### src/rtl/mod_updown_counter_if.sv
// Control and status bundle for mod_updown_counter.
// The master drives the controls and limit; the slave (the counter) returns count and flags.
interface mod_updown_counter_if #(
    parameter int unsigned WIDTH = 8
);
    logic             start;
    logic             stop;
    logic             en;
    logic             up_dn;
    logic             oneshot;
    logic             load;
    logic [WIDTH-1:0] load_val;
    logic [WIDTH-1:0] limit;
    logic [WIDTH-1:0] count;
    logic             tc;
    logic             wrap;
    logic             busy;
    logic             done;

    modport master (
        output start, stop, en, up_dn, oneshot, load, load_val, limit,
        input  count, tc, wrap, busy, done
    );

    modport slave (
        input  start, stop, en, up_dn, oneshot, load, load_val, limit,
        output count, tc, wrap, busy, done
    );
endinterface

### src/rtl/mod_updown_counter.sv
// Modulo (0..limit) up/down counter with IDLE/RUN/DONE control FSM and one-shot mode.
// Define MOD_UPDOWN_COUNTER_DOWN_EN to make up_dn functional; otherwise the counter is up-only.
module mod_updown_counter #(
    parameter int unsigned WIDTH        = 8,
    parameter bit          RUN_ON_RESET = 1'b0
) (
    input logic                 clk,
    input logic                 reset,
    mod_updown_counter_if.slave bus
);

    typedef enum logic [1:0] {
        StIdle,
        StRun,
        StDone
    } state_e;

    localparam state_e ResetState = RUN_ON_RESET ? StRun : StIdle;

    state_e           state_q, state_d;
    logic [WIDTH-1:0] count_q, count_d;
    logic             wrap_q, wrap_d;

    logic             dir_up;
    logic             at_top;
    logic             at_zero;
    logic [WIDTH-1:0] load_clamped;

`ifdef MOD_UPDOWN_COUNTER_DOWN_EN
    assign dir_up = bus.up_dn;
`else
    logic unused_up_dn;
    assign unused_up_dn = bus.up_dn;
    assign dir_up       = 1'b1;
`endif

    // at_top also covers count above a lowered limit
    assign at_top       = (count_q >= bus.limit);
    assign at_zero      = (count_q == '0);
    assign load_clamped = (bus.load_val > bus.limit) ? bus.limit : bus.load_val;

    always_comb begin
        state_d = state_q;
        count_d = count_q;
        wrap_d  = 1'b0;
        if (bus.stop) begin
            state_d = StIdle;
        end else if (bus.start) begin
            count_d = dir_up ? '0 : bus.limit;
            state_d = StRun;
        end else if (bus.load) begin
            count_d = load_clamped;
        end else if ((state_q == StRun) && bus.en) begin
            if (dir_up) begin
                if (at_top) begin
                    wrap_d = 1'b1;
                    if (bus.oneshot) begin
                        count_d = bus.limit;
                        state_d = StDone;
                    end else begin
                        count_d = '0;
                    end
                end else begin
                    count_d = count_q + WIDTH'(1);
                end
            end else begin
                if (at_zero) begin
                    wrap_d = 1'b1;
                    if (bus.oneshot) begin
                        state_d = StDone;
                    end else begin
                        count_d = bus.limit;
                    end
                end else if (count_q > bus.limit) begin
                    // Out-of-range count snaps back into range without a wrap pulse
                    count_d = bus.limit;
                end else begin
                    count_d = count_q - WIDTH'(1);
                end
            end
        end
    end

    always_ff @(posedge clk or posedge reset) begin
        if (reset) begin
            state_q <= ResetState;
            count_q <= '0;
            wrap_q  <= 1'b0;
        end else begin
            state_q <= state_d;
            count_q <= count_d;
            wrap_q  <= wrap_d;
        end
    end

    assign bus.count = count_q;
    assign bus.wrap  = wrap_q;
    assign bus.busy  = (state_q == StRun);
    assign bus.done  = (state_q == StDone);
    assign bus.tc    = dir_up ? at_top : at_zero;

endmodule

### src/flat_wrapper.sv
// flat-port wrapper written by rule: the top's interface ports become plain ports
module mod_updown_counter_flat 
#(
    parameter int unsigned WIDTH        = 8,
    parameter bit          RUN_ON_RESET = 1'b0
)
  (clk, reset, bus_start, bus_stop, bus_en, bus_up_dn, bus_oneshot, bus_load, bus_load_val, bus_limit, bus_count, bus_tc, bus_wrap, bus_busy, bus_done);
  mod_updown_counter_if #(.WIDTH(WIDTH)) bus_i ();
  input logic clk;
  input logic reset;
  input wire logic [$bits(bus_i.start)-1:0] bus_start;
  input wire logic [$bits(bus_i.stop)-1:0] bus_stop;
  input wire logic [$bits(bus_i.en)-1:0] bus_en;
  input wire logic [$bits(bus_i.up_dn)-1:0] bus_up_dn;
  input wire logic [$bits(bus_i.oneshot)-1:0] bus_oneshot;
  input wire logic [$bits(bus_i.load)-1:0] bus_load;
  input wire logic [$bits(bus_i.load_val)-1:0] bus_load_val;
  input wire logic [$bits(bus_i.limit)-1:0] bus_limit;
  output wire logic [$bits(bus_i.count)-1:0] bus_count;
  output wire logic [$bits(bus_i.tc)-1:0] bus_tc;
  output wire logic [$bits(bus_i.wrap)-1:0] bus_wrap;
  output wire logic [$bits(bus_i.busy)-1:0] bus_busy;
  output wire logic [$bits(bus_i.done)-1:0] bus_done;
  assign bus_i.start = bus_start;
  assign bus_i.stop = bus_stop;
  assign bus_i.en = bus_en;
  assign bus_i.up_dn = bus_up_dn;
  assign bus_i.oneshot = bus_oneshot;
  assign bus_i.load = bus_load;
  assign bus_i.load_val = bus_load_val;
  assign bus_i.limit = bus_limit;
  assign bus_count = bus_i.count;
  assign bus_tc = bus_i.tc;
  assign bus_wrap = bus_i.wrap;
  assign bus_busy = bus_i.busy;
  assign bus_done = bus_i.done;
  mod_updown_counter #(.WIDTH(WIDTH), .RUN_ON_RESET(RUN_ON_RESET)) u_core (.clk(clk), .reset(reset), .bus(bus_i));
endmodule
### config.mk
export PLATFORM = ihp-sg13g2
export DESIGN_NAME = mod_updown_counter_flat
export DESIGN_NICKNAME = d
export VERILOG_FILES = /design/src/rtl/mod_updown_counter_if.sv /design/src/rtl/mod_updown_counter.sv /design/src/flat_wrapper.sv
export SDC_FILE = /design/constraint.sdc
export NUM_CORES = 1
export LEC_CHECK = 0
export BUFFER_PORTS_ARGS = -buffer_cell sg13g2_buf_2
export CAP_MARGIN = 20
export CORE_MARGIN = 25
export CORE_UTILIZATION = 49
export DETAILED_ROUTE_END_ITERATION = 7
export PLACE_DENSITY = 0.79
export RECOVER_POWER = 50
export SLEW_MARGIN = 25
export SYNTH_ARGS = -nofsm -noshare
export SYNTH_HDL_FRONTEND = slang
export SYNTH_SLANG_ARGS = --single-unit
### constraint.sdc
create_clock -name clk -period 1.28 [get_ports clk]
set_input_delay 0.256 -clock clk [delete_from_list [all_inputs] [get_ports clk]]
set_output_delay 0.256 -clock clk [all_outputs]
set_load 0.05 [all_outputs]
-- Word-level counts from Yosys, hierarchy flattened
Index checks and enable logic that the tools add are counted.
- bits in registers: 11
- latch bits: 0
- RAM bits: 0
- memory bits (read-only): 0
- input port bits: 24
- output and inout port bits: 12
- word-level logic and storage cells: 34
- memories: 0
- $add $sub $neg: 1
- $mul: 0
- divide/modulo/power cells: 0
- $lt $le $gt $ge: 2
- equal/unequal tests: 3
- shift-type cells: 0
- mux-type cells: 17
- bitwise gates (word level): 1
- reduce and logical (&&, ||, !) cells: 7
- operators with widths (cell ; count):
    $mux W8 ; 6
    $mux W2 ; 6
    $reduce_bool A3 Y1 ; 4
    $add A8 B1 Y8 const B ; 1
    $ge A8 B8 Y1 ; 1
    $gt A8 B8 Y1 ; 1
    $mux W1 ; 5
    $reduce_and A4 Y1 ; 1
    $ne A3 B3 Y1 const B ; 1
    $eq A2 B1 Y1 const B ; 1
    $eq A2 B2 Y1 const B ; 1
    $reduce_and A2 Y1 ; 1
    $logic_and A1 B1 Y1 ; 1
    $not A1 Y1 ; 1

-- Longest topological paths before layout
Gate-level depths: netlist (run 1).
- depth after elaboration: 6
- mapped depth: 8
- depth with buffers taken out: 7

-- Worst setup path after synthesis (run 1)
Ideal clock, no wire load.
- kind: flip-flop to flip-flop
- start point: reg u_core.count_q[1], in the netlist u_core.bus.count[1]
- end point: reg u_core.count_q[0], in the netlist u_core.bus.count[0]
- setup time: 0.117 ns
- arrival time: 1.264 ns
- slack: -0.100 ns
- cell stages (with the launch flop): 9
- path buffers: 1
- period minus slack after synthesis: 1.380 ns
- cells stage by stage: dfrbpq_1 > nand2b_1 > a221oi_1 > o21ai_1 > a221oi_1 > buf_4 > mux2_1 > o21ai_1 > a21o_1
- longest elaborated chain between the ends: 5
- RTL lines (item ; RTL line ; source):
    from (decl) ; mod_updown_counter.sv:21 ; logic [WIDTH-1:0] count_q, count_d;
    from (signal assigned) ; mod_updown_counter.sv:91 ; count_q <= count_d;
    $ge A8 B8 Y1 ; mod_updown_counter.sv:38 ; assign at_top = (count_q >= bus.limit);
    $mux W8 ; mod_updown_counter.sv:55 ; if (at_top) begin
    $mux W8 ; mod_updown_counter.sv:53 ; end else if ((state_q == StRun) && bus.en) begin
    $mux W8 ; mod_updown_counter.sv:51 ; end else if (bus.load) begin
    $mux W8 ; mod_updown_counter.sv:48 ; end else if (bus.start) begin
Every way passes these cells. The select of a mux whose other input is x is not followed.
A chain may end at the register's enable or synchronous reset.

-- Worst setup path after layout (run 1)
- start point: reg u_core.count_q[0], in the netlist u_core.bus.count[0]
- end point: out bus_tc
- longest elaborated chain between the ends: 1
- RTL lines (item ; RTL line ; source):
    $ge A8 B8 Y1 ; mod_updown_counter.sv:38 ;
    to (decl) ; flat_wrapper.sv:20 ; output wire logic [$bits(bus_i.tc)-1:0] bus_tc;
Every way passes these cells.

==> metrics.md, run 1 <==
| Metric | Value |
|---|---|
| Status | `finished with violations` |
| Failing checks | `negative setup slack` |
| Drt drc | `0` |
| Combinational Power Share | `0.354` |
| CTS Root Cell | `buf_2` |
| Die Ht | `between 100 and 150 um` |
| Commonest non-fill, non-tap cell in the layout | `buf_2` |
| Starting DRT DRC Count | `around 170` |
| H-tree Lvls | `1` |
| # fillers | `208` |
| Initial antenna violation count | `0` |
| Slew HR | `0.849` |
| Die X | `between 100 and 150 um` |
| Crit-path max FO | `2` |
| Core Area | `~3800 um2` |
| Total grt overflow | `0` |
| Cell Area, Synth | `2000 um2` |
| Port Buffers | `34` |
| Avg Cell Area, Syn | `about 12 um2` |
| Area share of the largest cell type after synthesis | `0.269` |
| Clk_skew | `between 0.005 and 0.006 ns` |
| CP Capture Type | `output pin` |
| # clock sinks | `11` |
| Fmax | `0.698 GHz` |
| Total Power | `1010 uW` |
| Antenna-violating nets left | `0` |
| # IOs | `36` |
| Die footprint | `~13000 um2` |
| Slew Limit Fails | `0` |
| Min cycle time layout | `around 1.4 ns` |
| Crit share post-route | `1.12` |
| Initial core utilization | `0.523` |
| Sequential share of the synthesized area | `0.269` |
| CP required | `approximately 1.0 ns` |
| Clock Pin Slew Worst Setup and Hold Paths | `about 0.07 ns` |
| Layout net count | `~270` |
| Count of unique library cells instantiated by Yosys | `25` |
| Latest clock arrival within the worst-skew pair | `around 0.18 ns` |
| PD cells | `between 300 and 400 nW/um2` |
| Hold Crit Class | `in -> reg` |
| DR vias | `1438` |
| DRT Pass-1 Iters | `4` |
| Gp weighted congestion | `about 0.51` |
| Area Overhead vs Synth | `35.1%` |
| Routed WL per cell | `approximately 24 um` |
| Setup Viol. Count Final | `11` |
| Drt total wl | `approximately 5700 um` |
| Cell Rows | `16` |
| Switching share of total power | `0.297` |
| Largest net degree at the start of global routing | `8` |
| Final cell count without fillers | `240` |
| Int Pwr | `approximately 710 uW` |
| CTS Buffer Depth | `2` |
| Worst Setup Path Type | `reg -> out` |
| Metal3 Usage GRT | `0.0855` |
| Num CTS Buffers | `3` |
| Most used routing layer in global routing | `Metal2` |
| Share of layout cells above drive strength 1 | `0.225` |
| Clk network pwr share | `0.132` |
| Worst-Margin Slew | `0.378 ns` |
| Top post-synthesis cells by area | `dfrbpq_1, o21ai_1, nand2_1` |
| First-pass GRT wire length | `~9000 um` |
| Leak | `approximately 0.084 uW` |
| Post-DP HPWL | `4840 um` |
| Total GRT Usage | `0.0623` |
| Placed insts | `roughly 240` |
| Max Cap Violations | `0` |
| YS warnings | `1` |
| Fin worst setup slack | `-0.153 ns` |
| RSZ-0062 raised after global routing | `yes` |
| Switching pwr | `about 300 uW` |
| Final hold viol count | `0` |
| Startpoint Class | `register` |
| Leading area contributor after synthesis | `dfrbpq_1` |
| Syn Nets | `between 150 and 200` |
| Global-route Metal2 utilization | `0.171` |
| Vias in the first global route | `1454` |
| N_taps | `0` |
| Pins over their fanout limit | `0` |
| Data arrival, critical path | `1.18 ns` |
| CTS tree | `done` |
| Worst vdd ir | `just under 0.007 V` |
| Seq cells post-synth | `11` |
| Ant diodes | `0` |
| Routed vias/inst | `around 6.0` |
| Synth Instances | `163` |
| Metal4 usage | `0.00374` |
| Flop pwr share | `0.514` |
| Most frequent cells in the layout | `buf_2, buf_1, nand2_1, o21ai_1` |
==> power groups by stage <==
| stage | Sequential, uW | Clock (uW) | Combinational (uW) |
|---|---|---|---|
| finish | 517 | 133 | 357 |
| global route | 518 | 150 | 389 |
| CTS | 516 | 133 | 342 |
| detailed placement | 525 | 0 | 338 |
| global placement | 524 | 0 | 324 |
| floorplan | 578 | 0 | 148 |
==> cell families (layout without fill, tap and decap cells) <==
kind of cell	count (synthesis)	after routing	share of synthesized area
AO/OA/AOI/OAI	37	37	0.187
XOR/XNOR	10	10	0.0725
buffers and inverters	14	91	0.0435
flip-flops	11	11	0.269
multiplexers	5	5	0.0453
AND/OR/NAND/NOR	86	86	0.382
==> metrics by stage <==
step / setup WS [ns] / utilization / setup TNS [ns] / area [um2] / hold WS (ns)
after floorplan: -0.0119 / - / -0.0163 / 2020 / 0.290
after global placement: -0.131 / 0.685 / -0.953 / 2620 / 0.305
after detailed placement: -0.219 / 0.685 / -1.59 / 2620 / 0.314
after CTS: -0.141 / 0.697 / -1.08 / 2670 / 0.211
after global routing: -0.249 / 0.706 / -2.20 / 2710 / 0.209
final: -0.153 / 0.706 / -1.02 / 2710 / 0.212
==> layer usage <==
layer | wire, um | vias up
Metal5 | 1 | -
Metal4 | 381 | 2
Metal3 | 2150 | 69
Metal2 | 3180 | 641
Metal1 | - | 726
==> flip-flops by register name, indices dropped and copies added, names as in the netlist <==
name,count
u_core.bus.count,8
u_core.bus.wrap,1
u_core.state_q,2
==> path summary, 6_finish.rpt <==
kind                                             to  cells after the start                start  slack, ns
worst max-delay path                         bus_tc                      7  u_core.bus.count[0]      -0.15
worst min-delay path              u_core.state_q[0]                      2             bus_stop       0.21
worst max register to register  u_core.bus.count[0]                      9  u_core.bus.count[0]      -0.13
worst min register to register    u_core.state_q[0]                      2    u_core.state_q[0]       0.34
max in group asynchronous       u_core.bus.count[3]                      3                reset       0.63
min in group asynchronous       u_core.bus.count[7]                      2                reset       0.42
==> Yosys cell counts, drive strengths merged <==
cell type	instances
inv	12
xor2	2
nand3	1
a22oi	1
and3	3
a221oi	5
nor3	3
nand4	8
or3	1
a21o	3
dfrbpq	11
xnor2	8
and2	5
mux2	5
nand2	21
nor2b	11
nor2	15
nand3b	3
o21ai	21
buf	2
nand2b	15
a21oi	7
==> area by class of cell <==
cell class                 instances  area, um2  area share
inverter                          12       70.8      0.0262
sequential                        11        548       0.203
multi-input combinational        138       1390       0.512
timing repair buffer              75        668       0.247
clock buffer                       3       27.2      0.0101
clock inverter                     1       5.44     0.00201
==> repair_timing <==
item,in CTS,in global routing
hold buffers,0,0
setup buffers,1,0
pin swaps,0,7
resized for setup,2,6
endpoints found under the setup margin,9,11
==> worst max-delay path, stage by stage (launching register included) <==
cell and delay (ns):
dfrbpq_2 0.20, nand2b_1 0.10, a221oi_1 0.15, o21ai_1 0.11, a221oi_1 0.18, buf_4 0.15, inv_4 0.03, buf_8 0.08
Power figures use the tool's default switching activity.
==> run 2: changes to the inputs <==
CORE_AREA = 25 25 88 91   (was default)
CORE_MARGIN = default   (was 25)
CORE_UTILIZATION = default   (was 49)
DIE_AREA = 0 0 113 116   (was default)
clock period = 1.67 ns   (was 1.28 ns; I/O delays follow)
==> run 2 against run 1 <==
Against the previous run:
- the run now ends clean
- global-route usage fell by 0.94 points
- utilization fell by 12 points
- largest power group unchanged
- hold slack improved by 0.090 ns
- clock power fell by 28%
- clock skew fell by 0.0040 ns
- non-clock buffer count fell by 35
- count of clock-buffer cells in the layout did not move
==> metrics.md, run 2 (synthesis gave the netlist of run 1 again) <==
| Metric | Value |
|---|---|
| # fillers | `242 (+16%)` |
| Largest stage delay, worst path | `0.16 ns (-0.04 ns)` |
| Initial core utilization | `0.500 (-0.0232)` |
| Clock Pin Slew Worst Setup and Hold Paths | `0.07 ns (about the same)` |
| DR vias | `1254 (-13%)` |
| Die footprint | `13100 um2 (+0.98%)` |
| Vias in the first global route | `1286 (-12%)` |
| Min cycle time layout | `1.57 ns` |
| Hold_buf cts | `0 (unchanged)` |
| Total GRT Usage | `0.0529 (-0.00939)` |
| Num CTS Buffers | `3 (unchanged)` |
| Total grt overflow | `0 (unchanged)` |
| Commonest non-fill, non-tap cell in the layout | `buf_2` |
| Final cell count without fillers | `205 (-15%)` |
| Initial antenna violation count | `0 (unchanged)` |
| Starting DRT DRC Count | `108 (-37%)` |
| Area Overhead vs Synth | `17.8%` |
| Startpoint Class | `input pin` |
| Worst flop-to-flop path endpoint | `u_core.bus.count[7]` |
| Ant diodes | `0 (unchanged)` |
| Crit share post-route | `0.938` |
| Routed vias/inst | `6.12 (+2.1%)` |
| Drt total wl | `4970 um (-13%)` |
| Port Buffers | `34 (unchanged)` |
| Placed insts | `201 (-14%)` |
| Max FFs per register | `8 (unchanged)` |
| Layout net count | `230 (-13%)` |
| FF/Latch Area | `539 um2 (-1.7%)` |
| WL Metal4 | `180 um (-53%)` |
| Slew HR | `0.876 (+0.0269)` |
| Setup Viol. Count Final | `0 (-11)` |
| HP Start | `bus_stop` |
| Metal3 WL | `1990 um (-7.5%)` |
| Worst Setup Path Type | `in -> out` |
| Final hold viol count | `0 (unchanged)` |
| N_taps | `0 (unchanged)` |
| # clock sinks | `11 (unchanged)` |
| Clk_skew | `0.00181 ns (-0.00395 ns)` |
| R2r startpoint | `u_core.bus.count[1]` |
| CTS tree | `done` |
| R2R Setup Slk | `0.28 ns (+0.41 ns)` |
| Routed WL per cell | `24.2 um (+1.8%)` |
| Die X | `113 um (-0.82%)` |
| RSZ-0062 raised after global routing | `no` |
| Top Layer Used | `Metal4` |
| CP Capture Type | `output pin` |
| Antenna-violating nets left | `0 (unchanged)` |
| Multi-input combinational cell area | `1380 um2 (-0.65%)` |
| CP startpoint | `bus_limit[1]` |
| Worst-Margin Slew | `0.310 ns (-0.0674 ns)` |
| Post-DP Area | `2340 um2 (-11%)` |
| CTS Root Cell | `buf_2` |
| Latest clock arrival within the worst-skew pair | `0.17 ns (about the same)` |
| CTS Buffer Depth | `2 (unchanged)` |
| Worst Reg-to-Reg Cells | `8 (-1)` |
| Worst vdd ir | `0.00132 V (-81%)` |
| Wl on Metal2 | `2800 um (-12%)` |
| Cell Rows | `17 (+1)` |
| Most frequent cells in the layout | `buf_2, nand2_1, o21ai_1` |
| Pins over their fanout limit | `0 (unchanged)` |
| Max stage delay cell, worst path | `a221oi_1` |
| Hold path cells | `2 (unchanged)` |
| Post-CTS setup buffers | `0 (-1)` |
| Largest net degree at the start of global routing | `9 (+1)` |
| Leak | `0.111 uW (+32%)` |
| Gp weighted congestion | `0.492 (-3.5%)` |
| Status | `finished clean` |
| Fmax | `between 0.6 and 0.7 GHz` |
| PD cells | `305 nW/um2 (-18%)` |
| Core Area | `4010 um2 (+4.6%)` |
| Share of layout cells above drive strength 1 | `0.176 (-0.0494)` |
| CP required | `1.34 ns (+0.32 ns)` |
| # IOs | `36 (unchanged)` |
| Slew Limit Fails | `0 (unchanged)` |
| DRT Pass-1 Iters | `4 (unchanged)` |
| Hold worst-path end | `u_core.state_q[0]` |
| Hold Crit Class | `in -> reg` |
| Critical path, cell by cell | `buf_2, nand2b_1, a221oi_1, o21ai_1, a221oi_1, buf_2, inv_1, buf_2` |
| Setup TNS | `0 ns (+1.02 ns)` |
| Data arrival, critical path | `1.23 ns (+0.05 ns)` |
| First-pass GRT wire length | `7890 um (-12%)` |
| Drt drc | `0 (unchanged)` |
| Die Ht | `116 um (+1.8%)` |
| Crit-path max FO | `8 (+6)` |
| Most used cell, CP | `buf_2` |
| Fin util | `0.589 (-0.117)` |
| Max Cap Violations | `0 (unchanged)` |
| CTS resizes | `0 (-2)` |
| Final instance area | `2360 um2 (-13%)` |
| Post-DP HPWL | `4160 um (-14%)` |
| H-tree Lvls | `1 (unchanged)` |
[run 2: layer usage]
layer / vias to the layer above / track usage
Metal1: 652 / -
Metal2: 560 / 0.143
Metal3: 42 / 0.0756
Metal4: 0 / 0
Metal5: - / 0
[run 2: layout make-up]
| class | count | share of cell area |
|---|---|---|
| Multi-Input combinational cell | 138 | 0.583 |
| Sequential cell | 11 | 0.228 |
| Timing Repair Buffer | 40 | 0.147 |
| Inverter | 12 | 0.0277 |
| Clock buffer | 3 | 0.0115 |
| Clock inverter | 1 | 0.00231 |
[run 2: where the power goes]
group	internal, uW	switching [uW]
Combinational	92.6	135
Clock	37.8	58.2
Sequential	381	15.4
[run 2: through the flow]
step	total power, uW	setup WS [ns]	hold WS (ns)
after CTS	726	0.0941	0.292
after global routing	757	0.00578	0.293
after floorplan	552	0.237	0.289
after detailed placement	632	0.0980	0.311
final	721	0.103	0.302
after global placement	624	0.101	0.303
[run 2: worst max path at each step]
stage              to  slack [ns]  cells after the start
6_report       bus_tc        0.10                      8
5_1_grt        bus_tc       0.006                      7
4_1_cts        bus_tc        0.09                      8
3_5_place_dp   bus_tc         0.1                      8
3_3_place_gp   bus_tc        0.10                      8
2_1_floorplan  bus_tc        0.24                      6
[run 2: worst max-delay path, delay by kind of cell]
kind	cells	cell delay [ns]
AO/OA/AOI/OAI	3	0.40
buffers and inverters	4	0.43
AND/OR/NAND/NOR	1	0.07
==> run 3: changes to the inputs <==
MAX_ROUTING_LAYER = Metal4   (was default)
clock period = 1.7 ns   (was 1.67 ns; I/O delays follow)
==> run 3 against run 2 <==
Against the previous run:
- cell count shrank 0.49%
- clock skew about the same
- via count is 1.8% higher
- combinational power fell by 4%
==> metrics.md, run 3 (synthesis gave the netlist of run 1 again) <==
| Metric | Value |
|---|---|
| Status | `finished clean` |
| Layout net count | `229 (-0.43%)` |
| Core Area | `4010 um2 (unchanged)` |
| Gp weighted congestion | `0.608 (+24%)` |
| Fin util | `0.587 (-0.00136)` |
| Share of layout cells above drive strength 1 | `0.181 (+0.00576)` |
| Latest clock arrival within the worst-skew pair | `0.17 ns (about the same)` |
| Starting DRT DRC Count | `122 (+13%)` |
| Commonest non-fill, non-tap cell in the layout | `buf_2` |
| Data arrival, critical path | `1.23 ns (about the same)` |
| Combinational Power Share | `0.310 (-0.006)` |
| Die Ht | `116 um (unchanged)` |
| Worst Setup Path Type | `in -> out` |
| Die footprint | `13100 um2 (unchanged)` |
| Ant diodes | `0 (unchanged)` |
| Initial core utilization | `0.500 (unchanged)` |
| Worst Reg-to-Reg Cells | `8 (unchanged)` |
| First-pass GRT wire length | `7780 um (-1.4%)` |
| Crit share post-route | `0.922` |
| Max Cap Violations | `0 (unchanged)` |
| CP Capture Type | `output pin` |
| Most frequent cells in the layout | `buf_2, nand2_1, o21ai_1` |
| R2r startpoint | `u_core.bus.count[1]` |
| Hold path cells | `2 (unchanged)` |
| Post-DP HPWL | `4140 um (-0.51%)` |
| Int Pwr | `502 uW (-1.9%)` |
| Startpoint Class | `input pin` |
| CP startpoint | `bus_limit[7]` |
| CTS tree | `done` |
| # fillers | `243 (+0.41%)` |
| Slew Limit Fails | `0 (unchanged)` |
| Hold_buf cts | `0 (unchanged)` |
| Switching pwr | `205 uW (-1.7%)` |
| CTS resizes | `0 (unchanged)` |
| Post-CTS setup buffers | `0 (unchanged)` |
| Setup Viol. Count Final | `0 (unchanged)` |
| DRT Pass-1 Iters | `4 (unchanged)` |
| # clock sinks | `11 (unchanged)` |
| Antenna-violating nets left | `0 (unchanged)` |
| HP Start | `bus_stop` |
| Pins over their fanout limit | `0 (unchanged)` |
| Leak | `0.113 uW (+1.4%)` |
| Hold worst-path end | `u_core.state_q[0]` |
| Drt drc | `0 (unchanged)` |
| Num CTS Buffers | `3 (unchanged)` |
| Max FFs per register | `8 (unchanged)` |
| Port Buffers | `34 (unchanged)` |
| Metal3 WL | `2000 um (+0.50%)` |
| Vias in the first global route | `1217 (-5.4%)` |
| Worst vdd ir | `0.00168 V (+28%)` |
| Worst-Margin Slew | `0.297 ns (-0.0134 ns)` |
| Die X | `113 um (unchanged)` |
| Crit-path max FO | `8 (unchanged)` |
| Slew HR | `0.882 (+0.00536)` |
| WL Metal4 | `243 um (+35%)` |
| Routed WL per cell | `24.3 um (+0.41%)` |
| PD cells | `300 nW/um2 (-1.6%)` |
| Cell Rows | `17 (unchanged)` |
| Switching share of total power | `0.290 (+0.000413)` |
| CP required | `1.36 ns (+0.02 ns)` |
| CTS Root Cell | `buf_2` |
| Routed vias/inst | `6.26 (+2.3%)` |
| RSZ-0062 raised after global routing | `no` |
| Hold Crit Class | `in -> reg` |
| R2R Setup Slk | `0.34 ns (+0.06 ns)` |
| # IOs | `36 (unchanged)` |
| Clk network pwr share | `0.134 (about the same)` |
| Largest net degree at the start of global routing | `9 (unchanged)` |
| Total grt overflow | `0 (unchanged)` |
| Clk_skew | `0.00154 ns (-0.000270 ns)` |
| Clock Pin Slew Worst Setup and Hold Paths | `0.07 ns (about the same)` |
| Setup TNS | `0 ns (unchanged)` |
| H-tree Lvls | `1 (unchanged)` |
| Worst flop-to-flop path endpoint | `u_core.bus.count[7]` |
| N_taps | `0 (unchanged)` |
| Fmax | `roughly 0.64 GHz` |
| Initial antenna violation count | `0 (unchanged)` |
| Total GRT Usage | `0.0732 (+0.0203)` |
| Wl on Metal2 | `2720 um (-2.8%)` |
| Area Overhead vs Synth | `17.6%` |
| Min cycle time layout | `1.57 ns` |
| CTS Buffer Depth | `2 (unchanged)` |
| Final hold viol count | `0 (unchanged)` |
| DR vias | `1277 (+1.8%)` |
| Flop pwr share | `0.557 (+0.007)` |
| Drt total wl | `4960 um (about the same)` |
| Total Power | `708 uW (-1.8%)` |
[run 3: cell count changes in the layout (fill, tap and decap cells not counted)]
cell,delta
buf_1,-1
dfrbpq_2,+1
dfrbpq_1,-1
[run 3: area by class of cell]
type                       instances  area (um2)  area share
clock buffer                       3        27.2      0.0116
clock inverter                     1        5.44     0.00231
inverter                          12        65.3      0.0277
multi-input combinational        138        1380       0.585
sequential                        11         541       0.230
timing repair buffer              39         339       0.144
[run 3: critical path: stages]
cell      delay [ns]
buf_2           0.08
inv_1           0.08
o21ai_1         0.15
a21oi_1         0.07
a221oi_1        0.15
buf_2           0.17
inv_1           0.05
buf_2           0.14
[run 3: per-stage QoR]
stage | cells | instance area, um2 | setup slack [ns] | hold slack, ns
global placement | 200 | 2330 | 0.116 | 0.304
finish | 204 | 2360 | 0.133 | 0.306
global route | 204 | 2360 | 0.00147 | 0.300
CTS | 204 | 2360 | 0.0869 | 0.305
floorplan | 163 | 2000 | 0.261 | 0.289
detailed placement | 200 | 2330 | 0.131 | 0.319
[run 3: power by group through the flow]
stage               clock (uW)  sequential, uW  combinational (uW)
detailed placement           0             400                 220
global placement             0             399                 213
global route               108             396                 239
finish                    94.5             394                 219
CTS                       97.1             393                 221
floorplan                    0             432                 111
[run 3: layer usage]
metal   vias up  global-route usage  share of wire
Metal5        -                   -              0
Metal4        0             0.00141          0.049
Metal3       54              0.0733           0.40
Metal2      575               0.145           0.55
Metal1      648                   -              -
[run 3: how the worst max path moves through the flow]
stage              to  slack [ns]  cells past startpoint
3_3_place_gp   bus_tc        0.12                      8
3_5_place_dp   bus_tc        0.13                      8
6_report       bus_tc        0.13                      8
4_1_cts        bus_tc        0.09                      7
2_1_floorplan  bus_tc        0.26                      6
5_1_grt        bus_tc       0.001                      7
